--- config.mk ---
export PLATFORM = ihp-sg13g2
export DESIGN_NAME = pulse_interval_meter
export DESIGN_NICKNAME = d
export VERILOG_FILES = /design/src/rtl/pulse_interval_meter.sv
export SDC_FILE = /design/constraint.sdc
export NUM_CORES = 1
export LEC_CHECK = 0
export ABC_AREA = 0
export BUFFER_PORTS_ARGS = -buffer_cell sg13g2_buf_4
export CORE_ASPECT_RATIO = 0.8
export CORE_MARGIN = 25
export CORE_UTILIZATION = 32
export CTS_CLUSTER_SIZE = 4
export DETAILED_ROUTE_END_ITERATION = 8
export HOLD_SLACK_MARGIN = 0.12
export SKIP_CTS_REPAIR_TIMING = 1
export SYNTH_ARGS = -nofsm -noshare
export SYNTH_HDL_FRONTEND = slang
export SYNTH_SLANG_ARGS = --single-unit
--- constraint.sdc ---
create_clock -name clk -period 3.3 [get_ports clk]
set_clock_uncertainty 0.05 [all_clocks]
set_input_delay 0.495 -clock clk [delete_from_list [all_inputs] [get_ports clk]]
set_output_delay 0.495 -clock clk [all_outputs]
set_load 0.1 [all_outputs]
--- src/rtl/pulse_interval_meter.sv ---
// Start-to-stop interval meter counting clk ticks, with retrigger, timeout and clear.
// Optional running min/max of captured intervals when PULSE_METER_MINMAX_EN is defined.
module pulse_interval_meter #(
    parameter int W       = 16,
    parameter int TIMEOUT = 25000
) (
    input  logic         clk,
    input  logic         reset,
    input  logic         start,
    input  logic         stop,
    input  logic         clr,
    output logic         busy,
    output logic         done,
    output logic         valid,
    output logic [W-1:0] interval,
    output logic         timeout
`ifdef PULSE_METER_MINMAX_EN
    ,
    output logic [W-1:0] min_iv,
    output logic [W-1:0] max_iv
`endif
);

    typedef enum logic {IDLE = 1'b0, RUN = 1'b1} state_t;

    state_t         state_q, state_d;
    logic [W-1:0]   cnt_q, cnt_d;
    logic [W-1:0]   interval_q, interval_d;
    logic           valid_q, valid_d;
    logic           done_q, done_d;
    logic           timeout_q, timeout_d;
    logic           capture_s;
    logic           expire_s;

    // State and datapath registers
    always_ff @(posedge clk) begin
        if (reset) begin
            state_q    <= IDLE;
            cnt_q      <= {W{1'b0}};
            interval_q <= {W{1'b0}};
            valid_q    <= 1'b0;
            done_q     <= 1'b0;
            timeout_q  <= 1'b0;
        end else begin
            state_q    <= state_d;
            cnt_q      <= cnt_d;
            interval_q <= interval_d;
            valid_q    <= valid_d;
            done_q     <= done_d;
            timeout_q  <= timeout_d;
        end
    end

    // Next state and counter; a simultaneous start/stop in RUN captures then restarts
    always_comb begin
        state_d   = state_q;
        cnt_d     = cnt_q;
        capture_s = 1'b0;
        expire_s  = 1'b0;
        case (state_q)
            IDLE: begin
                if (start) begin
                    state_d = RUN;
                    cnt_d   = {{(W-1){1'b0}}, 1'b1};
                end else begin
                    cnt_d = cnt_q;
                end
            end
            RUN: begin
                if (stop) begin
                    capture_s = 1'b1;
                    if (start) begin
                        cnt_d = {{(W-1){1'b0}}, 1'b1};
                    end else begin
                        state_d = IDLE;
                    end
                end else if (start) begin
                    cnt_d = {{(W-1){1'b0}}, 1'b1};
                end else if (cnt_q == W'(TIMEOUT)) begin
                    expire_s = 1'b1;
                    state_d  = IDLE;
                end else begin
                    cnt_d = cnt_q + {{(W-1){1'b0}}, 1'b1};
                end
            end
            default: begin
                state_d = IDLE;
                cnt_d   = {W{1'b0}};
            end
        endcase
    end

    // Result registers; a capture takes priority over clr
    always_comb begin
        done_d     = capture_s;
        timeout_d  = expire_s;
        interval_d = interval_q;
        valid_d    = valid_q;
        if (capture_s) begin
            interval_d = cnt_q;
            valid_d    = 1'b1;
        end else if (clr) begin
            interval_d = {W{1'b0}};
            valid_d    = 1'b0;
        end else begin
            interval_d = interval_q;
            valid_d    = valid_q;
        end
    end

    // Outputs straight from registers
    always_comb begin
        busy     = (state_q == RUN);
        done     = done_q;
        valid    = valid_q;
        interval = interval_q;
        timeout  = timeout_q;
    end

`ifdef PULSE_METER_MINMAX_EN
    logic [W-1:0] min_q, min_d;
    logic [W-1:0] max_q, max_d;

    // Running extremes; a capture coinciding with clr seeds both with the new value
    always_comb begin
        min_d = min_q;
        max_d = max_q;
        if (capture_s) begin
            if (clr) begin
                min_d = cnt_q;
                max_d = cnt_q;
            end else begin
                min_d = (cnt_q < min_q) ? cnt_q : min_q;
                max_d = (cnt_q > max_q) ? cnt_q : max_q;
            end
        end else if (clr) begin
            min_d = {W{1'b1}};
            max_d = {W{1'b0}};
        end else begin
            min_d = min_q;
            max_d = max_q;
        end
    end

    // Extreme registers
    always_ff @(posedge clk) begin
        if (reset) begin
            min_q <= {W{1'b1}};
            max_q <= {W{1'b0}};
        end else begin
            min_q <= min_d;
            max_q <= max_d;
        end
    end

    assign min_iv = min_q;
    assign max_iv = max_q;
`endif

endmodule

--- ihp-sg13g2_excerpts/config.mk ---
# Excerpt of ihp-sg13g2/config.mk
# A value set with ?= is a default, which the design's own settings replace.
export DONT_USE_CELLS += \
sg13g2_lgcp_1 \
sg13g2_sighold \
sg13g2_slgcp_1 \
sg13g2_dfrbp_2
export CORE_MARGIN ?= 17.5
export PLACE_DENSITY ?= 0.65
export MIN_ROUTING_LAYER    ?= Metal2
export MAX_ROUTING_LAYER    ?= Metal5
--- ihp-sg13g2_excerpts/tech.lef ---
# Excerpt of ihp-sg13g2/lef/sg13g2_tech.lef
LAYER Metal1
  TYPE ROUTING ;
  DIRECTION HORIZONTAL ;
  PITCH 0.42 ;
  WIDTH 0.16 ;
END Metal1
LAYER Metal2
  TYPE ROUTING ;
  DIRECTION VERTICAL ;
  PITCH 0.48 ;
  WIDTH 0.20 ;
END Metal2
LAYER Metal3
  TYPE ROUTING ;
  DIRECTION HORIZONTAL ;
  PITCH 0.42 ;
  WIDTH 0.20 ;
END Metal3
LAYER Metal4
  TYPE ROUTING ;
  DIRECTION VERTICAL ;
  PITCH 0.48 ;
  WIDTH 0.20 ;
END Metal4
LAYER Metal5
  TYPE ROUTING ;
  DIRECTION HORIZONTAL ;
  PITCH 0.42 ;
  WIDTH 0.20 ;
END Metal5
# Excerpt of ihp-sg13g2/lef/sg13g2_stdcell.lef
SITE CoreSite
  CLASS CORE ;
  SIZE 0.48 BY 3.78 ;
END CoreSite
--- ihp-sg13g2_excerpts/setRC.tcl ---
# Excerpt of ihp-sg13g2/setRC.tcl
# Resistance in kohm and capacitance in pF, per um of wire. Final timing uses extracted values instead.
set_layer_rc -layer Metal2 -resistance 2.53519E-03 -capacitance 1.69121E-04
set_layer_rc -layer Metal3 -resistance 1.54329E-03 -capacitance 1.82832E-04
set_layer_rc -layer Metal4 -resistance 6.31424E-04 -capacitance 1.66454E-04
set_layer_rc -layer Metal5 -resistance 6.84051E-04 -capacitance 8.57431E-05
set_wire_rc -signal -resistance 2.07259E-03 -capacitance 1.73072E-04
set_wire_rc -clock -resistance 2.48603E-03 -capacitance 1.44812E-04
--- ihp-sg13g2_excerpts/cells.lib ---
/* Parts of the Liberty data used for synthesis and timing (excerpt, values as in the source). It
   holds, for a selection of cell families, the type with the most instances after synthesis (run
   1). Some cells of the worst setup path after layout (run 1) are included. Delay tables are given
   for some arcs of that path. The other tables are samples, cut to their first index points. Other
   cells, attributes and tables are omitted. */
/* ihp-sg13g2/lib/sg13g2_stdcell_typ_1p20V_25C.lib */
library (sg13g2_stdcell_typ_1p20V_25C) {
  delay_model : table_lookup;
  capacitive_load_unit (1,pf);
  leakage_power_unit : "1pW";
  time_unit : "1ns";
  voltage_unit : "1V";
  nom_temperature : 25;
  nom_voltage : 1.2;
  operating_conditions (sg13g2_stdcell_typ_1p20V_25C) {
    process : 1;
    temperature : 25;
    voltage : 1.2;
  }
  power_lut_template (POWER_7x7ds1) {
    variable_1 : input_transition_time;
    variable_2 : total_output_net_capacitance;
  }
  lu_table_template (TIMING_DELAY_7x7ds1) {
    variable_1 : input_net_transition;
    variable_2 : total_output_net_capacitance;
  }
  power_lut_template (passive_POWER_7x1ds1) {
    variable_1 : input_transition_time;
  }
  cell (sg13g2_a21oi_1) {
    area : 9.072;
    pin (Y) {
      direction : "output";
      function : "!((A1*A2)+B1)";
      timing () {
        related_pin : "A2";
        timing_sense : negative_unate;
        timing_type : combinational;
        cell_rise (TIMING_DELAY_7x7ds1) {
          index_1 ("0.0186, 0.0966, 0.174, 0.3294, 0.6408, 1.263, 2.5074");
          index_2 ("0.001, 0.0234, 0.039, 0.0648, 0.108, 0.18, 0.3");
          values ( \
            "0.0549455, 0.186451, 0.276798, 0.42621, 0.675843, 1.09195, 1.7847", \
            "0.0831245, 0.219637, 0.310125, 0.459486, 0.709508, 1.12567, 1.81979", \
            "0.100136, 0.247476, 0.338835, 0.488364, 0.738427, 1.15533, 1.84734", \
            "0.12236, 0.296557, 0.393826, 0.546295, 0.796906, 1.21322, 1.90683", \
            "0.149599, 0.375366, 0.487611, 0.654506, 0.914106, 1.33362, 2.02739", \
            "0.180584, 0.486707, 0.627909, 0.826543, 1.11728, 1.56075, 2.26428", \
            "0.221985, 0.635455, 0.826465, 1.08257, 1.43728, 1.94731, 2.70578" \
          );
        }
      }
    }
    pin (A1) {
      direction : "input";
      capacitance : 0.00301392;
      rise_capacitance : 0.00298592;
      fall_capacitance : 0.00304192;
    }
    pin (A2) {
      direction : "input";
      capacitance : 0.00304949;
      rise_capacitance : 0.00309582;
      fall_capacitance : 0.00300316;
    }
    pin (B1) {
      direction : "input";
      capacitance : 0.00287829;
      rise_capacitance : 0.0029488;
      fall_capacitance : 0.00280779;
    }
  }
  cell (sg13g2_a22oi_1) {
    area : 10.8486;
    cell_leakage_power : 138.865;
    pin (Y) {
      direction : "output";
      function : "!((A1*A2)+(B1*B2))";
      internal_power () {
        related_pin : "B2";
        rise_power (POWER_7x7ds1) {
          index_1 ("0.0186, 0.0966");
          index_2 ("0.001, 0.0234, 0.039");
          values ( \
            "0.00281697, 0.00308297, 0.00307013", \
            "0.0025287, 0.00283682, 0.00290259" \
          );
        }
      }
    }
    pin (A1) {
      direction : "input";
      capacitance : 0.00310361;
      rise_capacitance : 0.00308057;
      fall_capacitance : 0.00312665;
    }
    pin (A2) {
      direction : "input";
      capacitance : 0.00309569;
      rise_capacitance : 0.00314706;
      fall_capacitance : 0.00304433;
    }
    pin (B1) {
      direction : "input";
      capacitance : 0.00303787;
      rise_capacitance : 0.00317505;
      fall_capacitance : 0.0029007;
    }
    pin (B2) {
      direction : "input";
      capacitance : 0.00301539;
      rise_capacitance : 0.00307879;
      fall_capacitance : 0.002952;
    }
  }
  cell (sg13g2_dfrbpq_1) {
    area : 48.9888;
    cell_leakage_power : 510.516;
    pin (Q) {
      direction : "output";
      function : "IQ";
      timing () {
        related_pin : "CLK";
        timing_sense : non_unate;
        timing_type : rising_edge;
        cell_rise (TIMING_DELAY_7x7ds1) {
          index_1 ("0.0186, 0.0966, 0.174, 0.3294, 0.6408, 1.263, 2.5074");
          index_2 ("0.001, 0.0234, 0.039, 0.0648, 0.108, 0.18, 0.3");
          values ( \
            "0.156312, 0.221556, 0.264872, 0.336742, 0.456284, 0.655461, 0.98727", \
            "0.193883, 0.259702, 0.303134, 0.374646, 0.494267, 0.693571, 1.02603", \
            "0.219552, 0.28525, 0.328671, 0.400172, 0.519756, 0.718981, 1.05283", \
            "0.258003, 0.323679, 0.367198, 0.438686, 0.558207, 0.75734, 1.0894", \
            "0.313349, 0.378983, 0.422406, 0.494019, 0.613563, 0.812697, 1.14462", \
            "0.389671, 0.455303, 0.498808, 0.570266, 0.689911, 0.889149, 1.22102", \
            "0.492522, 0.55849, 0.601935, 0.673454, 0.793027, 0.992345, 1.32417" \
          );
        }
      }
    }
    pin (CLK) {
      direction : "input";
      capacitance : 0.00276968;
      rise_capacitance : 0.00296935;
      fall_capacitance : 0.00253673;
      internal_power () {
        rise_power (passive_POWER_7x1ds1) {
          index_1 ("0.0186, 0.0966");
          values ( \
            "0.0110468, 0.0106605" \
          );
        }
      }
    }
    pin (D) {
      direction : "input";
      capacitance : 0.00141962;
      rise_capacitance : 0.00140953;
      fall_capacitance : 0.00142972;
    }
    pin (RESET_B) {
      direction : "input";
      capacitance : 0.00508666;
      rise_capacitance : 0.00509659;
      fall_capacitance : 0.00507838;
    }
    ff (IQ,IQN) {
      clear : "RESET_B'";
      clocked_on : "CLK";
      next_state : "D";
    }
  }
  cell (sg13g2_inv_1) {
    area : 5.4432;
    cell_leakage_power : 63.0032;
    pin (Y) {
      direction : "output";
      function : "!(A)";
    }
    pin (A) {
      direction : "input";
      capacitance : 0.00286745;
      rise_capacitance : 0.0029192;
      fall_capacitance : 0.00281571;
    }
  }
  cell (sg13g2_nor2_1) {
    area : 7.2576;
    cell_leakage_power : 82.9235;
    pin (Y) {
      direction : "output";
      function : "!(A+B)";
    }
    pin (A) {
      direction : "input";
      capacitance : 0.00304068;
      rise_capacitance : 0.00301218;
      fall_capacitance : 0.00306918;
    }
    pin (B) {
      direction : "input";
      capacitance : 0.00291906;
      rise_capacitance : 0.00299277;
      fall_capacitance : 0.00284534;
    }
  }
  cell (sg13g2_or3_1) {
    area : 12.7008;
    pin (X) {
      direction : "output";
      function : "(A+B+C)";
      timing () {
        related_pin : "B";
        timing_sense : positive_unate;
        timing_type : combinational;
        cell_fall (TIMING_DELAY_7x7ds1) {
          index_1 ("0.0186, 0.0966, 0.174, 0.3294, 0.6408, 1.263, 2.5074");
          index_2 ("0.001, 0.0234, 0.039, 0.0648, 0.108, 0.18, 0.3");
          values ( \
            "0.128107, 0.203094, 0.240933, 0.300179, 0.396809, 0.556906, 0.823261", \
            "0.156272, 0.231527, 0.269774, 0.328907, 0.425563, 0.585704, 0.852069", \
            "0.177169, 0.254006, 0.292505, 0.351961, 0.448708, 0.608977, 0.87564", \
            "0.209146, 0.28931, 0.328312, 0.388304, 0.485781, 0.645965, 0.91237", \
            "0.253286, 0.340232, 0.380473, 0.440705, 0.538595, 0.699444, 0.966367", \
            "0.31122, 0.411361, 0.453286, 0.516435, 0.613602, 0.774322, 1.04102", \
            "0.38955, 0.50993, 0.557556, 0.623937, 0.725409, 0.886033, 1.15326" \
          );
        }
      }
    }
    pin (A) {
      direction : "input";
      capacitance : 0.00259423;
      rise_capacitance : 0.00260481;
      fall_capacitance : 0.00258366;
    }
    pin (B) {
      direction : "input";
      capacitance : 0.00252763;
      rise_capacitance : 0.00256438;
      fall_capacitance : 0.00249088;
    }
    pin (C) {
      direction : "input";
      capacitance : 0.00240308;
      rise_capacitance : 0.00249939;
      fall_capacitance : 0.00230678;
    }
  }
  cell (sg13g2_xnor2_1) {
    area : 14.5152;
    cell_leakage_power : 194.767;
    pin (Y) {
      direction : "output";
      function : "!(A^B)";
    }
    pin (A) {
      direction : "input";
      capacitance : 0.00562179;
      rise_capacitance : 0.00565498;
      fall_capacitance : 0.0055886;
    }
    pin (B) {
      direction : "input";
      capacitance : 0.00508831;
      rise_capacitance : 0.00510961;
      fall_capacitance : 0.00506701;
    }
  }
}
---- Yosys cells after proc, flatten, opt, wreduce, memory -nomap -nowiden ----
Index checks and enable logic that the tools add are counted.
storage, ports and cells
  register bits after elaboration ......... 36
  logic and storage cells ................. 29
operators by class
  $add $sub $neg .......................... 1
  equality and inequality tests ........... 2
  mux-type cells .......................... 17
  bitwise operators ....................... 1
  reductions and logical operators ........ 2
operator list
  cell                                                               count
  16-bit 2-to-1 mux                                                  6
  16-bit case mux with 2 select lines                                1
  16-bit by 1-bit adder with 16-bit output, second input constant    1
  16-bit by 15-bit == test with 1-bit output, second input constant  1
  1-bit 2-to-1 mux                                                   9
  4-bit inequality test, second input constant                       1
  4-bit OR reduction                                                 1
  1-bit case mux with 2 select lines                                 1
  2-bit nonzero test                                                 1
  1-bit NOT                                                          1

---- Longest topological paths before layout ----
Gate-level depths: netlist (run 1).
  word-level depth ........................ 5
  depth in mapped cells ................... 6
  gate-level depth less buffers ........... 4

---- Worst setup path after synthesis (run 1) ----
No wires, ideal clock.
  path kind ............................... reg-to-reg
  from .................................... reg state_q, in the netlist busy
  to ...................................... reg cnt_q[10]
  data arrival time ....................... 1.248 ns
  required time ........................... 3.124 ns
  path slack .............................. 1.876 ns
  stages on the path, launching flop included .. 5
  path buffers ............................ 0
  clock period less this slack ............ 1.424 ns
  cell sequence ........................... dfrbpq_1 -> nand3b_1 -> or3_1 -> or3_1 -> a21oi_1
on the way
  word-level cells in the longest chain between the ends .. 2
  elaborated cells between the ends (all ways) .. 3
  those cells by class .................... 1 x eq/ne; 1 x mux; 1 x bitwise
RTL lines
  item                                 line  RTL
  start: declaration                   26    state_t state_q, state_d;
  start signal: assignment             45    state_q <= state_d;
  1-bit NOT                            -
  16-bit case mux with 2 select lines  60    case (state_q)
  end signal: assignment               39    cnt_q <= {W{1'b0}};
  end signal: assignment               46    cnt_q <= cnt_d;
  end: declaration                     27    logic [W-1:0] cnt_q, cnt_d;
Parallel ways exist; a longest one is shown, timed or not.
A chain may end at the register's enable or synchronous reset.

---- Final worst setup path (run 1) ----
  from .................................... reg cnt_q[1]
  to ...................................... reg cnt_q[11]
on the way
  word-level cells in the longest chain between the ends .. 5
  elaborated cells between the ends (all ways) .. 7
  those cells by class .................... 1 x add/sub; 2 x eq/ne; 4 x mux
RTL lines
  item                                      line  RTL
  16-bit by 1-bit adder with 16-bit output  83    cnt_d = cnt_q + {{(W-1){1'b0}}, 1'b1};
  16-bit 2-to-1 mux                         79    end else if (cnt_q == W'(TIMEOUT)) begin
  16-bit 2-to-1 mux                         77    end else if (start) begin
  16-bit 2-to-1 mux                         70    if (stop) begin
  16-bit case mux with 2 select lines       60
Parallel ways exist; a longest one is shown, timed or not. The select of a mux whose other input is x is not followed.

---- The excerpt's cells in the synthesized netlist (run 1) ----
instances and area
  cell              count  area (µm²)
  dfrbpq_1          36     1763.6
  inv_1             22     119.8
  nor2_1            19     137.9
  a22oi_1           16     173.6
  xnor2_1           6      87.1
  a21oi_1           6      54.4
  or3_1             3      38.1
  other types (20)  55     607.8
  total             163    2982.3

---- Worst setup path after layout (run 1), arc by arc ----
Extracted parasitics: loads include the wires, and delays are computed at the effective capacitance, not at the whole load.
start of the path
  path kind ............................... reg-to-reg
  launch clock arrival .................... 0.2188 ns
arcs
  cell      pins      edges         input wire delay (ns)  slew at the input (ns)  fanout  load capacitance (pF)  cell delay (ns)
  dfrbpq_1  CLK to Q  rise to rise  0.0000                 0.0382                  7       0.0332                 0.2581
  nand4_1   B to Y    rise to fall  0.0003                 0.1401                  6       0.0327                 0.3715
  or3_1     B to X    fall to fall  0.0008                 0.3790                  5       0.0216                 0.2905
  or3_1     B to X    fall to fall  0.0002                 0.0997                  1       0.0041                 0.1674
  a21oi_1   A2 to Y   fall to rise  0.0000                 0.0370                  1       0.0033                 0.0754
end of the path
  data arrival time ....................... 1.3831 ns
  required time ........................... 3.3452 ns
  path slack .............................. 1.9621 ns

==> results.md, run 1 <==
Outcome:
- The flow ran to the end, and the final reports show no timing, DRC or antenna violations.

GRT:
- The via count of the first global-routing pass was approximately 1300.
- The first global-routing pass estimated roughly 8500 microns of wire.
- Global routing used between 3 and 4% of the available tracks across all layers.
- The leftover overflow at the end of global routing is 0.
- Entering global routing, the biggest net connects 9 pins.
- The number of antenna violations at the first check in global routing is 0.

Synth:
- The area of the mapped netlist is 2980 sq um.
- The number of warnings printed during yosys synthesis is 1.
- The most frequent cell after synthesis is sg13g2_dfrbpq_1.
- Summing the sequential cell areas from Yosys gives about three fifths of the chip area.
- The synthesized netlist devotes a little under a fifth of its cell area to simple gates.
- The portion of synthesized area spent on multiplexers is between 1 and 1.5%.
- Synthesis produced a netlist whose cell count is approximately 160.
- In the post-synthesis netlist, the biggest area contributors are sg13g2_dfrbpq_1, sg13g2_a22oi_1, sg13g2_nor2_1, sg13g2_inv_1, sg13g2_xnor2_1.
- The biggest area consumer among synthesized cells is sg13g2_dfrbpq_1.
- Ranked by instance count, the synthesized netlist is headed by sg13g2_dfrbpq_1, sg13g2_inv_1, sg13g2_nor2_1.
- After synthesis, the largest family of logic cells by area is simple AND/OR/NAND/NOR gates.
- Summing the areas of all compound-gate instances in the mapped netlist gives approximately a tenth of the synthesized area.
- After synthesis, the mean cell area works out to 18.3 sq um.
- The unique cell type count in the Yosys netlist is 27.
- After Yosys synthesis, XOR and XNOR cells account for 4.87% of the synthesized area.
- The synthesized design devotes to its leading area cell type roughly 60% of total area.
- Synthesis inferred 36 register bits.
- In the synthesized netlist the dominant register cell turns out to be sg13g2_dfrbpq_1.

Timing:
- After layout, the worst path uses 40.5% of the clock period.
- The max-slew violation total from the final report is 0.
- The relative slew slack is about 84%.
- The slew at the pin closest to its max-slew limit is 0.400 ns.
- On the final layout, the worst hold slack is ~0.26 ns.
- Setup repair after global routing left no endpoint under its margin.
- Adding up every negative setup slack in the final design gives 0 ns.
- Setup violations remaining at the end of the flow were counted as 0.
- The count of final hold-check violations came to 0.
- The maximum frequency from static timing analysis is between 0.7 and 0.8 GHz.
- The time the worst path needs with I/O delays and setup is roughly 1.3 ns.
- The number of max-fanout violations in the final report is 0.

Worst setup path:
- STA classifies the critical path endpoint as a flop.
- For the worst flop-to-flop path, the logic depth is 4.
- The required time of the worst setup path is 3.35 ns.
- For the worst setup path, the data arrival time is between 1 and 1.5 ns.
- The worst register-to-register path ends at cnt_q[11].
- The reg-to-reg setup timing slack is 1.96 ns.
- In this run the worst path has a maximum fanout of 7.
- The start of the worst register-to-register path is cnt_q[1].
- The worst setup path is launched from a flop.
- The startpoint-to-endpoint class of the critical path is flop to flop.

Die:
- The standard-cell row count is 22.
- The die boundary width is between 150 and 200 microns.
- The initial utilization of the core area, before any placement, comes to about a third.
- The area of the placeable core is 8900 sq um.
- The flow inserted 0 tap cells.
- The die is 136 microns tall.
- The number of top-level design ports is 25.
- The die covers between 20000 and 25000 sq um.

CTS:
- The number of buffers between clock root and the deepest sink is 2.
- CTS placed an instance of sg13g2_buf_4 at the clock tree root.
- TritonCTS built the clock tree.
- The clock slew seen by the registers of the worst setup and hold paths is around 0.04 ns.
- The H-tree depth reported by CTS is 3.
- The insertion delay to the later sink of the worst-skew pair is 0.22 ns.
- The number of clock buffers added by TritonCTS is 9.
- For this design, the sink count on the clock tree is 36.

Hold path:
- The type of the tightest min-delay check is flop to flop.
- The worst hold path startpoint is interval[11].
- The path with the worst hold slack has its endpoint at interval[11].
- The instance count along the most critical hold path is 2.

Route:
- The detailed router placed between 1000 and 1500 vias in this run.
- The count of TritonRoute iterations in the first routing pass is 4.
- The Metal2 routed wirelength after detailed routing is about 2400 microns.
- The count of nets left with antenna violations once routing finished came out at 0.
- The wire length after detailed routing is around 5300 microns.
- Wire segments on Metal4 add up to 101 microns in the final route.
- The iteration-0 DRC count of the detailed router is slightly above 40.
- After detailed routing, the average wire length per cell comes to ~22 microns.
- For this run, design rule violations remaining after detail routing come to 0.
- The wire length on Metal3 is 2750 microns.
- After detailed routing, the number of vias per cell comes to 5.32.

Power and ir drop:
- For this design the static power due to leakage is 333 nW.
- The power per standard cell area is around 220 nW/um^2.
- The largest vdd supply drop is between 2 and 3 mV.
- The total power draw is 0.826 mW.

Cells and area:
- The total area of multi-input combinational cells is slightly above 1000 sq um.
- The filler-free cell count of the finished design is 236.
- The final-stage net count is roughly 240.
- After filler insertion, the fill cell instance count of the layout stands at around 570.
- The register area is between 1500 and 2000 sq um.
- Relative to the synthesized area, the layout overhead comes to 25.0%.
- The number of inserted diodes is 0.
- Cells with a size suffix above 1 make up about 15% of the layout.

Placed design:
- The count of buffers from port buffering is 24.
- The wire-length estimate of the detail-placed layout is roughly 4200 microns.
- The number of cells after detailed placement is between 200 and 250.
- The placer congestion estimate is roughly 0.46.

Flow run:
- The number of violations of the max-capacitance limit is 0.
metal layers:
metal / global-route usage [%] / share of wire (%) / vias up
Metal1: - / - / 692
Metal2: 7.74 / 46 / 547
Metal3: 7.06 / 52 / 17
Metal4: 0 / 1.9 / 0
Metal5: 0 / 0 / -
worst max-delay path by stage:
stage | cells past startpoint | startpoint | end
after global routing | 4 | cnt_q[1] | cnt_q[11]
final | 4 | cnt_q[1] | cnt_q[11]
after global placement | 6 | stop | interval[2]
after floorplan | 4 | busy | cnt_q[10]
after CTS | 4 | cnt_q[1] | cnt_q[11]
after detailed placement | 7 | reset | interval[13]
state kept, by name, summed over array words and instances (netlist names):
| name | flops |
|---|---|
| timeout | 1 |
| interval | 16 |
| busy | 1 |
| cnt_q | 16 |
| valid | 1 |
| done | 1 |
worst max-delay path: stages (launching register included):
cell and delay, ns:
sg13g2_dfrbpq_1 0.26, sg13g2_nand4_1 0.37, sg13g2_or3_1 0.29, sg13g2_or3_1 0.17, sg13g2_a21oi_1 0.08
through the flow:
step	instance area, sq um	util (%)	worst slack [ns]
finish	3730	41.9	1.96
global route	3730	41.9	1.86
CTS	3730	41.9	1.96
detailed placement	3580	40.2	1.78
global placement	3580	40.2	1.77
floorplan	3240	-	1.88
cell families (layout without fill, tap and decap cells):
logic type                Yosys count  after routing
AOI/OAI and AO/OA                  28             28
xor gates and xnor gates           10             10
buffers and inverters              28             66
DFF                                36             36
muxes                               2              2
other                               1             36
and+or+nand+nor                    58             58
cell type report:
cell class                      instances  share of cell area (%)
Tie cell                               36                    7.01
Sequential cell                        36                    47.3
Clock inverter                          4                   0.584
Timing Repair Buffer                   31                    10.7
Multi-Input combinational cell         98                    27.7
Clock buffer                            9                    3.50
Inverter                               22                    3.21
cells in the final DEF (no fill, tap or decap), drive strengths merged, types with 5 or more instances in the layout:
cell type,instances
buf,40
dfrbpq,36
tiehi,36
inv,26
nor2,19
a22oi,16
nand4,6
xnor2,6
a21oi,6
nand2,5
nor4,5
power breakdown:
part	switching, mW	internal [mW]
clock network	0.0982	0.103
logic	0.0219	0.00838
registers	0.00139	0.592
No activity file was read; power rests on OpenSTA's default activity.
==> run 2: changes to the inputs <==
==> constraint.sdc (replaced) <==
create_clock -name clk -period 1.3 [get_ports clk]
set_clock_uncertainty 0.05 [all_clocks]
set_input_delay 0.195 -clock clk [delete_from_list [all_inputs] [get_ports clk]]
set_output_delay 0.195 -clock clk [all_outputs]
set_load 0.1 [all_outputs]
==> results.md, run 2 (synthesized netlist as in run 1, its figures left out) <==
Placed design:
- The HPWL reported at the end of detailed placement is 4080 microns (-1.7%).
- The count of buffers from port buffering is 24 (unchanged).
- The placed standard-cell area was 3600 sq um (+0.71%).
- The placer congestion estimate is 0.458 (-0.97%).
- The number of cells after detailed placement is 226 (+1.3%).

Die:
- The number of top-level design ports was 25 (unchanged).
- The area of the die is 21500 sq um (unchanged).
- The die boundary width was 158 microns (unchanged).
- The initial core utilization is 33.5% (unchanged).
- The tapcell count is 0 (unchanged).
- The area of the placeable core is 8900 sq um (unchanged).
- The standard-cell row count is 22 (unchanged).
- The die extent in y came to 136 microns (unchanged).

GRT:
- The largest net degree at the start of global routing is 9 (unchanged).
- The leftover overflow at the end of global routing was 0 (unchanged).
- The total track usage is 3.40% (-0.29 points).
- The global-route wire length before repair is 7780 microns (-8.7%).
- The number of antenna violations at the first check in global routing is 0 (unchanged).
- The via count of the first global-routing pass was 1295 (-3.2%).

Route:
- The per-cell routed wire length was 21.3 microns (-4.3%).
- The wire length after detailed routing is 5130 microns (-2.3%).
- The DRC violation count after routing is 0 (unchanged).
- The number of vias after detailed routing is 1256 (unchanged).
- The number of nets with antenna violations after detailed routing is 0 (unchanged).
- The count of TritonRoute iterations in the first routing pass is 2 (-2).
- The iteration-0 DRC count of the detailed router is 37 (-9.8%).
- The via density per instance came to 5.21 (-2.1%).

Power and ir drop:
- The largest vdd supply drop was 5.96 mV (+110%).
- The switching part of the total is 15.1% (+0.37 points).
- The relative contribution of combinational cells to total power is 3.8% (about the same).
- The sequential share of power is 71.4% (-0.5 points).
- The power per standard cell area came to 557 nW/um^2 (+150%).
- The clock power share is 24.7% (+0.3 points).
- The cell-internal power is 1.79 mW (+150%).
- The static leakage is 332 nW (-0.21%).
- The switching component of the power is 0.318 mW (+160%).
- The total power draw is 2.11 mW (+160%).

CTS:
- The number of buffers between clock root and the deepest sink was 2 (unchanged).
- The number of buffers added by the clock tree synthesis step is 9 (unchanged).
- The tree is rooted in a sg13g2_buf_4.
- The TritonCTS clock tree is built.
- The H-tree depth reported by CTS is 3 (unchanged).
- The number of sinks on the clock net was 36 (unchanged).
- The insertion delay to the later sink of the worst-skew pair is 0.23 ns (about the same).
- The clock slew seen by the registers of the worst setup and hold paths was 0.04 ns (about the same).

Cells and area:
- The number of filler cells placed in the layout came to 565 (-1.4%).
- The filler-free cell count of the finished design was 241 (+2.1%).
- The number of inserted diodes is 0 (unchanged).
- The library cell used most frequently in the layout, excluding fill and tap cells, is sg13g2_tiehi.
- Relative to the synthesized area, the layout overhead comes to 26.9%.
- The total non-filler cell area in the finished layout came to 3790 sq um (+1.6%).
- The share of cells above drive strength 1 came to 15.4% (+0.52 points).
- The final-stage net count is 244 (+2.1%).
- The fraction of the core area covered by cells at the end of the flow is 42.5% (+0.65 points).
- Leaving out fill and tap cells, the most frequent cells in the layout are sg13g2_tiehi, sg13g2_dfrbpq_1, sg13g2_buf_4, sg13g2_inv_1, sg13g2_nor2_1.

Worst setup path:
- The critical path capture point type is a flop.
- The reg-to-reg setup timing slack was 0.13 ns (-1.83 ns).
- The worst setup path is launched from a flop.
- The worst endpoint data arrival time is 1.22 ns (-0.16 ns).
- The required time of the worst setup path is 1.35 ns (-2.00 ns).
- The critical-path maximum fanout is 6 (-1).
- The worst setup path is of the flop to flop kind.

Outcome:
- The flow ran to the end, and the final reports show no timing, DRC or antenna violations.

Timing:
- The count of endpoints failing setup in the final report came to 0 (unchanged).
- The slew at the pin closest to its max-slew limit came to 0.279 ns (-0.121 ns).
- The setup total negative slack is 0 ns (unchanged).
- The relative slew slack is 88.9% (+4.8 points).
- The number of max-fanout violations in the final report is 0 (unchanged).
- The time the worst path needs with I/O delays and setup is 1.17 ns (-0.167 ns).
- The maximum frequency from static timing analysis is 0.854 GHz (+14%).
- The max-slew violation total from the final report is 0 (unchanged).
- The count of final hold-check violations was 0 (unchanged).
- Setup repair after global routing left no endpoint under its margin.
- The final cycle utilization of the critical path is 90.1% (+50 points).

Hold path:
- The type of the tightest min-delay check is input pin to flop.

Flow run:
- The number of violations of the max-capacitance limit is 0 (unchanged).
[run 2: changes by cell type in the layout (fill, tap and decap cells not counted), sizes merged]
cell,before,now
buf,40,43
dlygate4sd3,0,2
[run 2: path summary, 6_finish.rpt]
kind | cells after the start | from | endpoint
worst max-delay path | 5 | cnt_q[2] | cnt_q[10]
worst min register to register | 2 | interval[0] | interval[0]
worst max register to register | 5 | cnt_q[2] | cnt_q[10]
worst min-delay path | 3 | stop | done
[run 2: area by class of cell]
class	instances	area [sq um]	share of cell area, %
multi-input combinational	98	1030	27.3
timing repair buffer	36	455	12.0
clock inverter	4	21.8	0.575
sequential	36	1770	46.6
inverter	22	120	3.16
tie	36	261	6.90
clock buffer	9	131	3.45
[run 2: stage by stage]
| step | setup WS, ns | hold slack (ns) |
|---|---|---|
| CTS | 0.146 | 0.0472 |
| global placement | 0.129 | 0.243 |
| global route | 0.0794 | 0.145 |
| floorplan | 0.0868 | 0.198 |
| finish | 0.129 | 0.140 |
| detailed placement | 0.106 | 0.250 |
[run 2: critical path, cell delays in order, from the launching register on]
cell and delay, ns:
sg13g2_dfrbpq_1 0.24, sg13g2_nand4_1 0.13, sg13g2_buf_1 0.16, sg13g2_or3_1 0.23, sg13g2_or3_1 0.17, sg13g2_a21oi_1 0.07
[run 2: routing by layer]
layer	wire length, microns	GRT usage (%)	share of wire [%]	vias to the layer above
Metal1	-	-	-	700
Metal2	2500	7.15	49	550
Metal3	2600	6.48	51	6
Metal4	31	0	0.60	0
Metal5	0	0	0	-
[run 2: power by group through the flow]
stage / combinational (mW) / clock (mW) / sequential, mW
floorplan: 0.0389 / 0 / 1.54
global placement: 0.0754 / 0 / 1.53
detailed placement: 0.0760 / 0 / 1.53
CTS: 0.0762 / 0.542 / 1.51
global route: 0.0888 / 0.592 / 1.51
finish: 0.0809 / 0.522 / 1.51
